[src/rtl/litera_pkg.sv]
// Shared types and constants for the Litera cipher datapath.
//   byte_t           : 8-bit data byte
//   LITERA_TAPS      : Galois feedback mask of the keystream LFSR
//   LITERA_ZERO_SEED : substitute seed when the key is zero (an all-zero
//                      LFSR state never leaves zero)
//   state_t          : decryptor sequencing states
//   litera_step()    : one LFSR advance
package litera_pkg;

  typedef logic [7:0] byte_t;

  localparam byte_t LITERA_TAPS      = 8'hB8;
  localparam byte_t LITERA_ZERO_SEED = 8'h01;

  typedef enum logic [1:0] {
    IDLE,
    RUN,
    DRAIN,
    DONE
  } state_t;

  function automatic byte_t litera_step(input byte_t s);
    byte_t shifted;
    shifted = s >> 1;
    return s[0] ? (shifted ^ LITERA_TAPS) : shifted;
  endfunction

endpackage

[src/rtl/litera_keystream.sv]
// Litera keystream generator: 8-bit Galois LFSR.
// The same block sits in the streaming encryptor so both ends advance in
// lockstep.
//   clk, rst_n : clock, asynchronous active-low reset (state -> 0x01)
//   load       : load seed (zero seed is replaced by LITERA_ZERO_SEED)
//   seed       : seed value, used when load is high
//   step       : advance one position (ignored while load is high)
//   k          : current keystream byte (state before the next step)
module litera_keystream
  import litera_pkg::*;
(
  input  logic       clk,
  input  logic       rst_n,
  input  logic       load,
  input  logic [7:0] seed,
  input  logic       step,
  output logic [7:0] k
);

  byte_t lfsr_q, lfsr_d;

  always_comb begin
    lfsr_d = lfsr_q;
    if (load) begin
      lfsr_d = (seed == 8'h00) ? LITERA_ZERO_SEED : seed;
    end else if (step) begin
      lfsr_d = litera_step(lfsr_q);
    end
  end

  always_ff @(posedge clk or negedge rst_n) begin
    if (!rst_n) begin
      lfsr_q <= LITERA_ZERO_SEED;
    end else begin
      lfsr_q <= lfsr_d;
    end
  end

  assign k = lfsr_q;

endmodule

[src/rtl/litera_stream_decrypt.sv]
// Byte-serial Litera frame decryptor: ciphertext in over valid/ready,
// plaintext out over valid/ready, one frame of MSG_LEN bytes per start.
// p_i = c_i - k_i (mod 256), keystream advanced once per accepted byte.
//   clk, rst_n          : clock, asynchronous active-low reset
//   start, key          : begin a frame and latch its key (IDLE only)
//   in_valid/ready/data : ciphertext stream
//   out_valid/ready/data: plaintext stream, out_last marks the final byte
//   busy                : frame in progress
//   done                : one-cycle pulse once the last byte is consumed
module litera_stream_decrypt
  import litera_pkg::*;
#(
  parameter int MSG_LEN = 1
) (
  input  logic       clk,
  input  logic       rst_n,
  input  logic       start,
  input  logic [7:0] key,
  input  logic       in_valid,
  output logic       in_ready,
  input  logic [7:0] in_data,
  output logic       out_valid,
  input  logic       out_ready,
  output logic [7:0] out_data,
  output logic       out_last,
  output logic       busy,
  output logic       done
);

  localparam int CNT_W = $clog2(MSG_LEN + 1);
  localparam logic [CNT_W-1:0] LAST_IDX = CNT_W'(MSG_LEN - 1);

  state_t           state_q, state_d;
  logic [CNT_W-1:0] cnt_q, cnt_d;
  logic             out_valid_q, out_valid_d;
  byte_t            out_data_q, out_data_d;
  logic             out_last_q, out_last_d;
  logic             busy_q, busy_d;
  logic             done_q, done_d;

  logic  accept;
  logic  out_hs;
  logic  ks_load;
  byte_t ks_k;

  // Single output register: a new byte may enter whenever the current one
  // is empty or leaving this cycle, giving full throughput with no bubble.
  assign in_ready = (state_q == RUN) && (!out_valid_q || out_ready);
  assign accept   = in_valid && in_ready;
  assign out_hs   = out_valid_q && out_ready;
  assign ks_load  = (state_q == IDLE) && start;

  litera_keystream u_keystream (
    .clk   (clk),
    .rst_n (rst_n),
    .load  (ks_load),
    .seed  (key),
    .step  (accept),
    .k     (ks_k)
  );

  always_comb begin
    state_d     = state_q;
    cnt_d       = cnt_q;
    out_valid_d = out_valid_q;
    out_data_d  = out_data_q;
    out_last_d  = out_last_q;

    case (state_q)
      IDLE: begin
        if (start) begin
          state_d = RUN;
          cnt_d   = '0;
        end
      end
      RUN: begin
        if (accept) begin
          out_valid_d = 1'b1;
          out_data_d  = in_data - ks_k;
          out_last_d  = (cnt_q == LAST_IDX);
          cnt_d       = cnt_q + CNT_W'(1);
          if (cnt_q == LAST_IDX) begin
            state_d = DRAIN;
          end
        end else if (out_hs) begin
          out_valid_d = 1'b0;
          out_last_d  = 1'b0;
        end
      end
      DRAIN: begin
        if (out_hs) begin
          out_valid_d = 1'b0;
          out_last_d  = 1'b0;
          state_d     = DONE;
        end
      end
      DONE: begin
        state_d = IDLE;
      end
      default: begin
        state_d = IDLE;
      end
    endcase

    busy_d = (state_d == RUN) || (state_d == DRAIN);
    done_d = (state_d == DONE);
  end

  always_ff @(posedge clk or negedge rst_n) begin
    if (!rst_n) begin
      state_q     <= IDLE;
      cnt_q       <= '0;
      out_valid_q <= 1'b0;
      out_data_q  <= 8'h00;
      out_last_q  <= 1'b0;
      busy_q      <= 1'b0;
      done_q      <= 1'b0;
    end else begin
      state_q     <= state_d;
      cnt_q       <= cnt_d;
      out_valid_q <= out_valid_d;
      out_data_q  <= out_data_d;
      out_last_q  <= out_last_d;
      busy_q      <= busy_d;
      done_q      <= done_d;
    end
  end

  assign out_valid = out_valid_q;
  assign out_data  = out_data_q;
  assign out_last  = out_last_q;
  assign busy      = busy_q;
  assign done      = done_q;

endmodule

[config.mk]
export PLATFORM = ihp-sg13g2
export DESIGN_NAME = litera_stream_decrypt
export DESIGN_NICKNAME = d
export VERILOG_FILES = /design/src/rtl/litera_pkg.sv /design/src/rtl/litera_keystream.sv /design/src/rtl/litera_stream_decrypt.sv
export SDC_FILE = /design/constraint.sdc
export NUM_CORES = 1
export LEC_CHECK = 0
export BUFFER_PORTS_ARGS = -buffer_cell sg13g2_buf_2
export CORE_MARGIN = 20
export CORE_UTILIZATION = 40
export CTS_CLUSTER_DIAMETER = 40
export DETAILED_ROUTE_END_ITERATION = 10
export PLACE_DENSITY_LB_ADDON = 0.1
export REMOVE_ABC_BUFFERS = 1
export SYNTH_ARGS = -nofsm -noshare
export SYNTH_HDL_FRONTEND = slang
export SYNTH_SLANG_ARGS = --single-unit
[constraint.sdc]
create_clock -name clk -period 1.35 [get_ports clk]
set_input_delay 0.27 -clock clk [delete_from_list [all_inputs] [get_ports clk]]
set_output_delay 0.27 -clock clk [all_outputs]
set_load 0.005 [all_outputs]
==> key figures, run 1 <==
Setup path
  • CP endpoint kind: flip-flop
  • Crit path required time: 1420 ps
  • Crit path launch: u_keystream.k[3]
  • Crit path max fanout: 4
  • WP data arrival: 1280 ps
  • R2R Path Start: u_keystream.k[3]
  • CP Class: reg2reg
  • CP Launch Type: flip-flop

Clock network
  • Worst-skew pair later-pin latency: 190 ps
  • # clock sinks: 23
  • # H-tree levels: 2
  • Clock Path Buffers: 2
  • TritonCTS clock tree: built
  • Worst-path clk slew: 50 ps
  • CTS root buf: buf_4
  • Setup Buffers After CTS: 0
  • Hold Buf Count CTS: 0
  • Clock buffer count from CTS: 5
  • CTS resizes: 0

Pwr
  • Peak VDD IR: 5.84 mV
  • P_leak: 200 nW
  • Pwr/cell area: about 1000 nW/um2

Logic synthesis
  • Cells after Synth: between 150 and 200
  • Mapped Avg Cell Area: 15.5 um2
  • Yosys reg bits: 23
  • Mux share of post-synthesis cell area: 1.43%
  • Synth unique cells: 30
  • Synthesized area: 2530 um2
  • Compound-Gate Fraction of Synth Area: 15.8%
  • Syn. warnings: 1
  • Post-synthesis sequential area ratio: 44.5%
  • Largest family of logic cells by synthesized area: simple AND/OR/NAND/NOR gates
  • Simple-gate share of the synthesized area: approximately a quarter
  • XOR/XNOR Fraction of Synth Area: 8.02%

Finish
  • Final #Nets: about 230
  • Fill cells: 389
  • Commonest non-fill, non-tap cell in the layout: buf_2
  • Share of cells above drive strength 1: 21.3%
  • Area Growth Syn to Fin: 15.1%
  • Cell area after layout: 2920 um2
  • Antenna Cells: 0
  • Highest-count cells in the layout ignoring fill and taps: buf_2 (34), nand2_1 (23), dfrbpq_1 (23), o21ai_1 (18), buf_1 (13)

Timing
  • Tightest Pin Transition: 268 ps
  • Final setup violation count: 0
  • Min cycle time layout: approximately 1200 ps
  • Clock skew: 2.97 ps
  • Slew HR: 89.3%
  • Fin. max-slew vios: 0
  • Fmax: ~820 MHz
  • Hold Vio Cnt, Final: 0
  • Setup TNS: 0 ps
  • RSZ-0062 raised after global routing: no
  • Final period util: 90.2%
  • Max-fanout violation count: 0

Route
  • Final ANT Viol Nets: 0
  • Number of DRC markers in iteration 0: between 50 and 60
  • Highest metal used: Metal4
  • Via/cell ratio: 5.76
  • Routed vias: 1215
  • Routed Metal2 length: ~2.5 mm
  • DRC viols: 0
  • Final WL: 4.79 mm
  • Pre-antenna DRT Iters: 4
  • Metal4 wire length: 62 um
  • Routed wire per std cell: about 23 um
  • Metal3 wire length: 2.26 mm

Die
  • # IOs: 34
  • Tap cell count: 0
  • Die X: 120 um
  • Die Ht: 120 um
  • Core area: approximately 6000 um2
  • # rows: 20
  • Die area: 14300 um2
  • Starting Density: a little over two fifths

Global routing
  • Vias in the first global route: 1253
  • First-pass GRT wire length: ~7.5 mm
  • Grt ovf: 0
  • GRT Resource Usage Total: approximately 4.8%
  • Antenna violations before repair: 0
  • Pin count of the biggest net entering global routing: 9

Place
  • IO buf count: 33
  • HPWL Detailed: 3.89 mm
  • Placed instance area: 2840 um2
  • Final estimated routing congestion in global placement: 0.508

Status
  • Status: complete, no violations

Min path
  • Hold WC Path Type: in2async

Run
  • Max cap viols: 0
## stage by stage
step	power, mW	std cells	hold slack, ps	setup WS [ps]	util, %
6_report	2.84	211	279	132	48.7
5_1_grt	3.03	211	275	22.6	48.7
4_1_cts	2.87	211	274	145	48.7
3_5_place_dp	2.58	205	276	80.9	47.4
3_3_place_gp	2.55	205	271	111	47.4
2_1_floorplan	2.19	158	270	-198	-
## synthesized netlist by cell type (all sizes together)
master	count	area share, %
a21o	3	1.5
a21oi	6	2.6
a221oi	7	4.0
a22oi	3	1.3
and2	4	1.4
buf	6	3.9
dfrbpq	23	44
inv	11	2.4
mux2	2	1.4
nand2	23	6.6
nand2b	10	3.6
nand3	3	1.1
nand3b	1	0.50
nand4	2	0.86
nor2	13	4.0
nor2b	7	2.6
nor3	5	2.1
nor4	1	0.43
o21ai	18	6.4
or2	1	0.36
or3	1	0.50
xnor2	7	4.0
xor2	7	4.0
## registers in the layout (all words and copies together) (netlist names)
name and cells:
u_keystream.k 8, out_last 1, state_q 2, out_valid 1, busy 1, out_data 8, done 1, cnt_q 1
## report_power, final
group / switching [mW] / internal [mW]
registers: 0.161 / 1.36
clock network: 0.150 / 0.139
logic: 0.529 / 0.503
total: 0.840 / 2.00
## routing by layer
metal   up-vias  global-route usage, %
Metal5        -                      0
Metal3       10                   7.97
Metal2      538                   11.7
Metal1      667                      -
Metal4        0                      0
## path summary, 6_finish.rpt
kind / end / slack (ps) / cells past startpoint
min: u_keystream.k[6] / 280 / 1
min reg2reg: out_data[2] / 280 / 2
max: out_data[5] / 130 / 6
max in group asynchronous: out_data[0] / 740 / 2
max reg2reg: out_data[5] / 130 / 6
min in group clk: u_keystream.k[1] / 280 / 3
## area by class of cell
type | instances | area, um2 | share of cell area, %
Multi-Input combinational cell | 124 | 1250 | 42.8
Clock buffer | 5 | 72.6 | 2.49
Timing Repair Buffer | 47 | 403 | 13.8
Sequential cell | 23 | 1130 | 38.6
Inverter | 11 | 59.9 | 2.05
Clock inverter | 1 | 5.44 | 0.187
## kinds of logic after synthesis
group           after synthesis
compound gates               37
xor+xnor                     14
mux                           2
buf+inv                      17
simple gates                 71
flops                        23
## critical path: stages (launching register included)
cell and delay [ps]:
dfrbpq_1 220, nor2b_1 190, a21oi_2 70, a221oi_1 280, nor2_1 130, xnor2_1 120, o21ai_1 80
No activity file was read; power rests on OpenSTA's default activity.
==> run 2: changes to the inputs <==
Settings changed: ABC_AREA set to 1, CORE_MARGIN 20 to 35.
==> run 2 against run 1 <==
Synthesized area down 10%. Largest power group unchanged. Sequential power decreased by 3%. Largest cell class is now registers. Sequential share of layout area up 3.9 points. Clock skew about the same.
==> key figures, run 2 <==
Finish
  • Share of cells above drive strength 1: between 20% and 30%
  • Util after Layout: 48.9%
  • Antenna Cells: 0
  • Fin cells: 190
  • Commonest non-fill, non-tap cell in the layout: buf_2
  • Area Growth Syn to Fin: 16.3%
  • Cell area after layout: 2650 um2
  • Fill cells: 342
  • Highest-count cells in the layout ignoring fill and taps: buf_2 (33), dfrbpq_1 (23), nand2_1 (20), inv_1 (18), nor2_1 (16)
  • Final #Nets: 212

Timing
  • Slew HR: between 80% and 90%
  • Min cycle time layout: around 1200 ps
  • RSZ-0062 raised after global routing: no
  • Tightest Pin Transition: 255 ps
  • Max-fanout violation count: 0
  • Final setup violation count: 0
  • Fmax: 839 MHz
  • Hold Vio Cnt, Final: 0
  • Final period util: 88.3%
  • Fin. max-slew vios: 0
  • Clock skew: 3.42 ps
  • Setup TNS: 0 ps

Setup path
  • WP data arrival: ~1300 ps
  • Flop-to-flop setup slack: between 150 and 200 ps
  • R2r worst-path depth: 16
  • CP Launch Type: flip-flop
  • Crit path max fanout: 3
  • Crit path required time: ~1400 ps
  • CP Class: reg2reg
  • CP endpoint kind: flip-flop
  • R2R Path End: out_data[7]
  • R2R Path Start: u_keystream.k[1]
  • Crit path launch: u_keystream.k[1]

Route
  • Final WL: 4.63 mm
  • Number of DRC markers in iteration 0: 44
  • Pre-antenna DRT Iters: 4
  • Routed wire per std cell: 24.4 um
  • DRC viols: 0
  • Final ANT Viol Nets: 0
  • Via/cell ratio: between 5 and 6
  • Routed vias: 983

Logic synthesis
  • Cells taking the most area after synthesis: dfrbpq_1 (50%), xnor2_1 (8.3%), nand2_1 (6.4%), nand2_2 (5.3%), nor2_1 (5.1%)
  • Cells after Synth: about 140
  • Mapped Avg Cell Area: approximately 16 um2
  • Cell with the most instances after synthesis: dfrbpq_1
  • Share of the synthesized area in the top cell type: 49.5%
  • Yosys reg bits: 23
  • Post-synthesis sequential area ratio: 49.5%
  • Most used DFF post-synth: dfrbpq_1
  • Cell taking the most area after synthesis: dfrbpq_1
  • Syn. warnings: 1
  • Most frequent cells after synthesis: dfrbpq_1 (23), nand2_1 (20), inv_1 (17)
  • Synth unique cells: 21
  • Synthesized area: 2280 um2

Clock network
  • # clock sinks: 23
  • Worst-skew pair later-pin latency: 190 ps
  • Worst-path clk slew: 40 ps
  • CTS root buf: buf_4
  • Clock buffer count from CTS: 5
  • Hold Buf Count CTS: 0
  • Clock Path Buffers: 2
  • CTS resizes: 0
  • Setup Buffers After CTS: 0
  • # H-tree levels: 2
  • TritonCTS clock tree: built

Die
  • Tap cell count: 0
  • Die X: 145 um
  • # rows: 19
  • Starting Density: 42.0%
  • # IOs: 34
  • Die area: 21100 um2
  • Core area: 5410 um2
  • Die Ht: 145 um

Pwr
  • Pwr/cell area: between 1000 and 1500 nW/um2
  • P_leak: 182 nW
  • Peak VDD IR: 3.76 mV

Global routing
  • Pin count of the biggest net entering global routing: 9
  • Vias in the first global route: 1073
  • Grt ovf: 0
  • GRT Resource Usage Total: 3.08%
  • First-pass GRT wire length: between 7 and 8 mm
  • Antenna violations before repair: 0

Place
  • Final estimated routing congestion in global placement: 0.508
  • IO buf count: 33
  • Total placed cells including tap cells: 184
  • Placed instance area: ~2600 um2
  • HPWL Detailed: 4.00 mm

Min path
  • Hold WC Path Type: in2async

Status
  • Status: complete, no violations

Run
  • Max cap viols: 0
## run 2: logic make-up (layout without fill, tap and decap cells)
logic type                after synthesis  after routing  share of synthesized area, %
AOI/OAI and AO/OA                      24             24                          10.3
xor gates and xnor gates               16             16                          10.2
and+or+nand+nor                        60             60                          22.2
DFF                                    23             23                          49.5
buffers and inverters                  21             67                          7.82
## run 2: stage by stage
step           power [mW]  hold slack, ps  worst slack (ps)
2_1_floorplan        2.14             259               200
3_3_place_gp         2.49             276              90.1
3_5_place_dp         2.51             270              68.5
4_1_cts              2.80             267               155
5_1_grt              2.97             265              61.6
6_report             2.75             272               158
## run 2: worst max path at each step
stage	depth (start not counted)	slack, ps	to
after floorplan	15	200	out_data[7]
after global placement	16	90	out_data[7]
after detailed placement	16	70	out_data[7]
after CTS	16	160	out_data[7]
after global routing	15	60	out_data[7]
final	16	160	out_data[7]
## run 2: worst max-delay path: stages (launching register included)
cell	delay [ps]
dfrbpq_1	190
inv_1	60
nor2_1	90
o21ai_1	110
nand2_1	60
nand2_2	60
nand2_2	40
nand2_2	70
nand2_2	40
nand2_2	60
nand2_2	40
nand2_2	60
nand2_2	40
nand2_2	50
nand2_2	30
nand3_1	60
nand2_1	40
## run 2: per-layer routing
metal,wire (um),vias up,GRT usage (%)
Metal1,-,572,-
Metal2,2400,404,6.92
Metal3,2170,7,5.51
Metal4,57,0,0
Metal5,0,-,0
## run 2: power breakdown
| group | switching [mW] | total, mW | internal [mW] |
|---|---|---|---|
| sequential | 0.118 | 1.48 | 1.36 |
| clock | 0.141 | 0.280 | 0.139 |
| combinational | 0.543 | 0.995 | 0.452 |
| total | 0.803 | 2.75 | 1.95 |
## run 2: final cells by class
type / instances / area [um2] / share of cell area [%]
Sequential cell: 23 / 1130 / 42.6
Clock inverter: 1 / 5.44 / 0.206
Multi-Input combinational cell: 100 / 971 / 36.7
Inverter: 18 / 99.8 / 3.77
Timing Repair Buffer: 43 / 372 / 14.1
Clock buffer: 5 / 72.6 / 2.74
==> run 3: changes to the inputs <==
Clock period 1.35 ns to 1.4 ns, I/O delays scaled along.
==> run 3 against run 2 <==
Critical path depth unchanged. Combinational power down 4.2%. Worst setup slack better by 60 ps. Clock power down 2%. Wire length up 3.1%. Non-clock buffer count down 1. Clock-buffer cell count unchanged. Sequential cell count unchanged. Power down 3.5%. Worst hold slack better by 1.2 ps. Largest power group unchanged.
==> key figures, run 3 (synthesis gave the netlist of run 2 again) <==
Route
  • Routed vias: 982
  • DRC viols: 0
  • Routed Metal2 length: 2.46 mm
  • Via/cell ratio: 5.20
  • Pre-antenna DRT Iters: 4
  • Number of DRC markers in iteration 0: 46
  • Final ANT Viol Nets: 0
  • Highest metal used: Metal4
  • Routed wire per std cell: between 20 and 30 um
  • Metal4 wire length: 64 um
  • Final WL: about 4.8 mm
  • Metal3 wire length: 2.24 mm

Min path
  • Min-delay src: u_keystream.k[1]
  • Hold WC Path Type: reg2reg

Setup path
  • CP Capture Point: out_data[7]
  • Crit path required time: 1480 ps
  • Cell chain of the critical path: inv_1 -> nor2_1 -> o21ai_1 -> nand2_1 -> nand2_2 -> nand2_2 -> nand2_2 -> nand2_2 -> nand2_2 -> nand2_2 -> nand2_2 -> nand2_2 -> nand2_2 -> nand2_2 -> nand3_1 -> nand2_1
  • WP data arrival: 1260 ps
  • Delay-heaviest family, CP: simple AND/OR/NAND/NOR gates
  • R2R Path End: out_data[7]
  • CP endpoint kind: flip-flop
  • R2r worst-path depth: 16
  • Crit path max fanout: 3
  • CP Launch Type: flip-flop
  • R2R Path Start: u_keystream.k[1]
  • Most common cell on crit path: nand2_2
  • CP Class: reg2reg
  • Flop-to-flop setup slack: 220 ps
  • CP Depth: 16
  • CP peak stage delay: 190 ps
  • Buf/Inv on CP: 1
  • Slowest-stage cell, CP: dfrbpq_1
  • Crit path launch: u_keystream.k[1]

Global routing
  • GRT Resource Usage Total: between 3 and 4%
  • Antenna violations before repair: 0
  • Pin count of the biggest net entering global routing: 9
  • First-pass GRT wire length: 7.13 mm
  • Grt ovf: 0
  • Vias in the first global route: 1075

Finish
  • Fill cells: 341
  • Antenna Cells: 0
  • Final #Nets: 211
  • Share of cells above drive strength 1: between 20% and 30%
  • Area Growth Syn to Fin: 16.0%
  • Fin cells: 189
  • Commonest non-fill, non-tap cell in the layout: buf_2
  • Highest-count cells in the layout ignoring fill and taps: buf_2 (33), dfrbpq_1 (23), nand2_1 (20), inv_1 (18), nor2_1 (16)

Place
  • HPWL Detailed: 4.04 mm
  • IO buf count: 33
  • Post-Place Worst Slack: 98.8 ps
  • Final estimated routing congestion in global placement: 0.506
  • Total placed cells including tap cells: 183

Pwr
  • Sw frac: 29.3%
  • Combinational share of power: 35.9%
  • Clock share of power: 10.3%
  • Pint: 1.88 mW
  • Psw: about 780 uW
  • Part of the power in registers: a little over half
  • P_leak: 184 nW
  • Peak VDD IR: 5.98 mV
  • Final total power: 2.66 mW
  • Pwr/cell area: 1010 nW/um2

Clock network
  • CTS root buf: buf_4
  • Worst-skew pair later-pin latency: 200 ps
  • Clock Path Buffers: 2
  • # H-tree levels: 2
  • Setup Buffers After CTS: 0
  • CTS resizes: 0
  • TritonCTS clock tree: built
  • Hold Buf Count CTS: 0
  • Clock buffer count from CTS: 5
  • # clock sinks: 23
  • Worst-path clk slew: 50 ps

Die
  • Die area: about 21000 um2
  • Tap cell count: 0
  • Die Ht: ~150 um
  • Core area: ~5400 um2
  • # IOs: 34
  • # rows: 19
  • Die X: 145 um
  • Starting Density: 42.0%

Timing
  • Setup TNS: 0 ps
  • Fmax: 846 MHz
  • Final period util: 84.5%
  • Final worst setup slack: about 220 ps
  • Final setup violation count: 0
  • RSZ-0062 raised after global routing: no
  • Clock skew: 7.13 ps
  • Fin Hold WS: 273 ps
  • Tightest Pin Transition: 255 ps
  • Fin. max-slew vios: 0
  • Max-fanout violation count: 0
  • Hold Vio Cnt, Final: 0
  • Slew HR: 89.9%
  • Min cycle time layout: 1180 ps

Run
  • Max cap viols: 0

Status
  • Status: complete, no violations
==> run 3: cell types whose count changed in the layout (fill, tap and decap cells not counted) <==
cell | before | now
buf_1 | 10 | 9
==> run 3: worst register-to-register path, stage delays in order, from the launching register on <==
cell and delay, ps:
dfrbpq_1 190, inv_1 50, nor2_1 90, o21ai_1 110, nand2_1 60, nand2_2 60, nand2_2 40, nand2_2 60
nand2_2 40, nand2_2 60, nand2_2 40, nand2_2 60, nand2_2 40, nand2_2 50, nand2_2 30, nand3_1 60
nand2_1 40
==> run 3: worst min-delay path by stage <==
| stage | to | slack, ps | cells after the start |
|---|---|---|---|
| 6_report | u_keystream.k[0] | 270 | 1 |
| 5_1_grt | out_data[2] | 270 | 1 |
| 4_1_cts | u_keystream.k[6] | 270 | 3 |
| 3_5_place_dp | u_keystream.k[0] | 280 | 1 |
| 3_3_place_gp | u_keystream.k[0] | 280 | 1 |
| 2_1_floorplan | u_keystream.k[0] | 260 | 1 |
==> run 3: power by group through the flow <==
stage / sequential, mW / clock [mW] / combinational [mW]
after detailed placement: 1.45 / 0 / 0.974
final: 1.43 / 0.274 / 0.953
after global routing: 1.46 / 0.304 / 1.09
after floorplan: 1.43 / 0 / 0.631
after global placement: 1.43 / 0 / 0.962
after CTS: 1.43 / 0.284 / 0.983
==> run 3: layout make-up <==
type | count | area, um2 | share of cell area, %
flip-flops and latches | 23 | 1130 | 42.7
multi-input cells | 100 | 971 | 36.8
repair buffers | 42 | 365 | 13.8
inverters | 18 | 99.8 | 3.78
clock buffers | 5 | 72.6 | 2.75
clock inverters | 1 | 5.44 | 0.206
==> run 3: metrics by stage <==
step                util [%]  cell area (um2)
floorplan                  -             2200
global placement        47.3             2560
detailed placement      47.3             2560
CTS                     48.8             2640
global route            48.8             2640
finish                  48.8             2640
==> run 3: per-layer routing <==
| metal | vias up | global-route usage [%] |
|---|---|---|
| Metal1 | 570 | - |
| Metal2 | 405 | 6.92 |
| Metal3 | 7 | 5.58 |
| Metal4 | 0 | 0 |
| Metal5 | - | 0 |
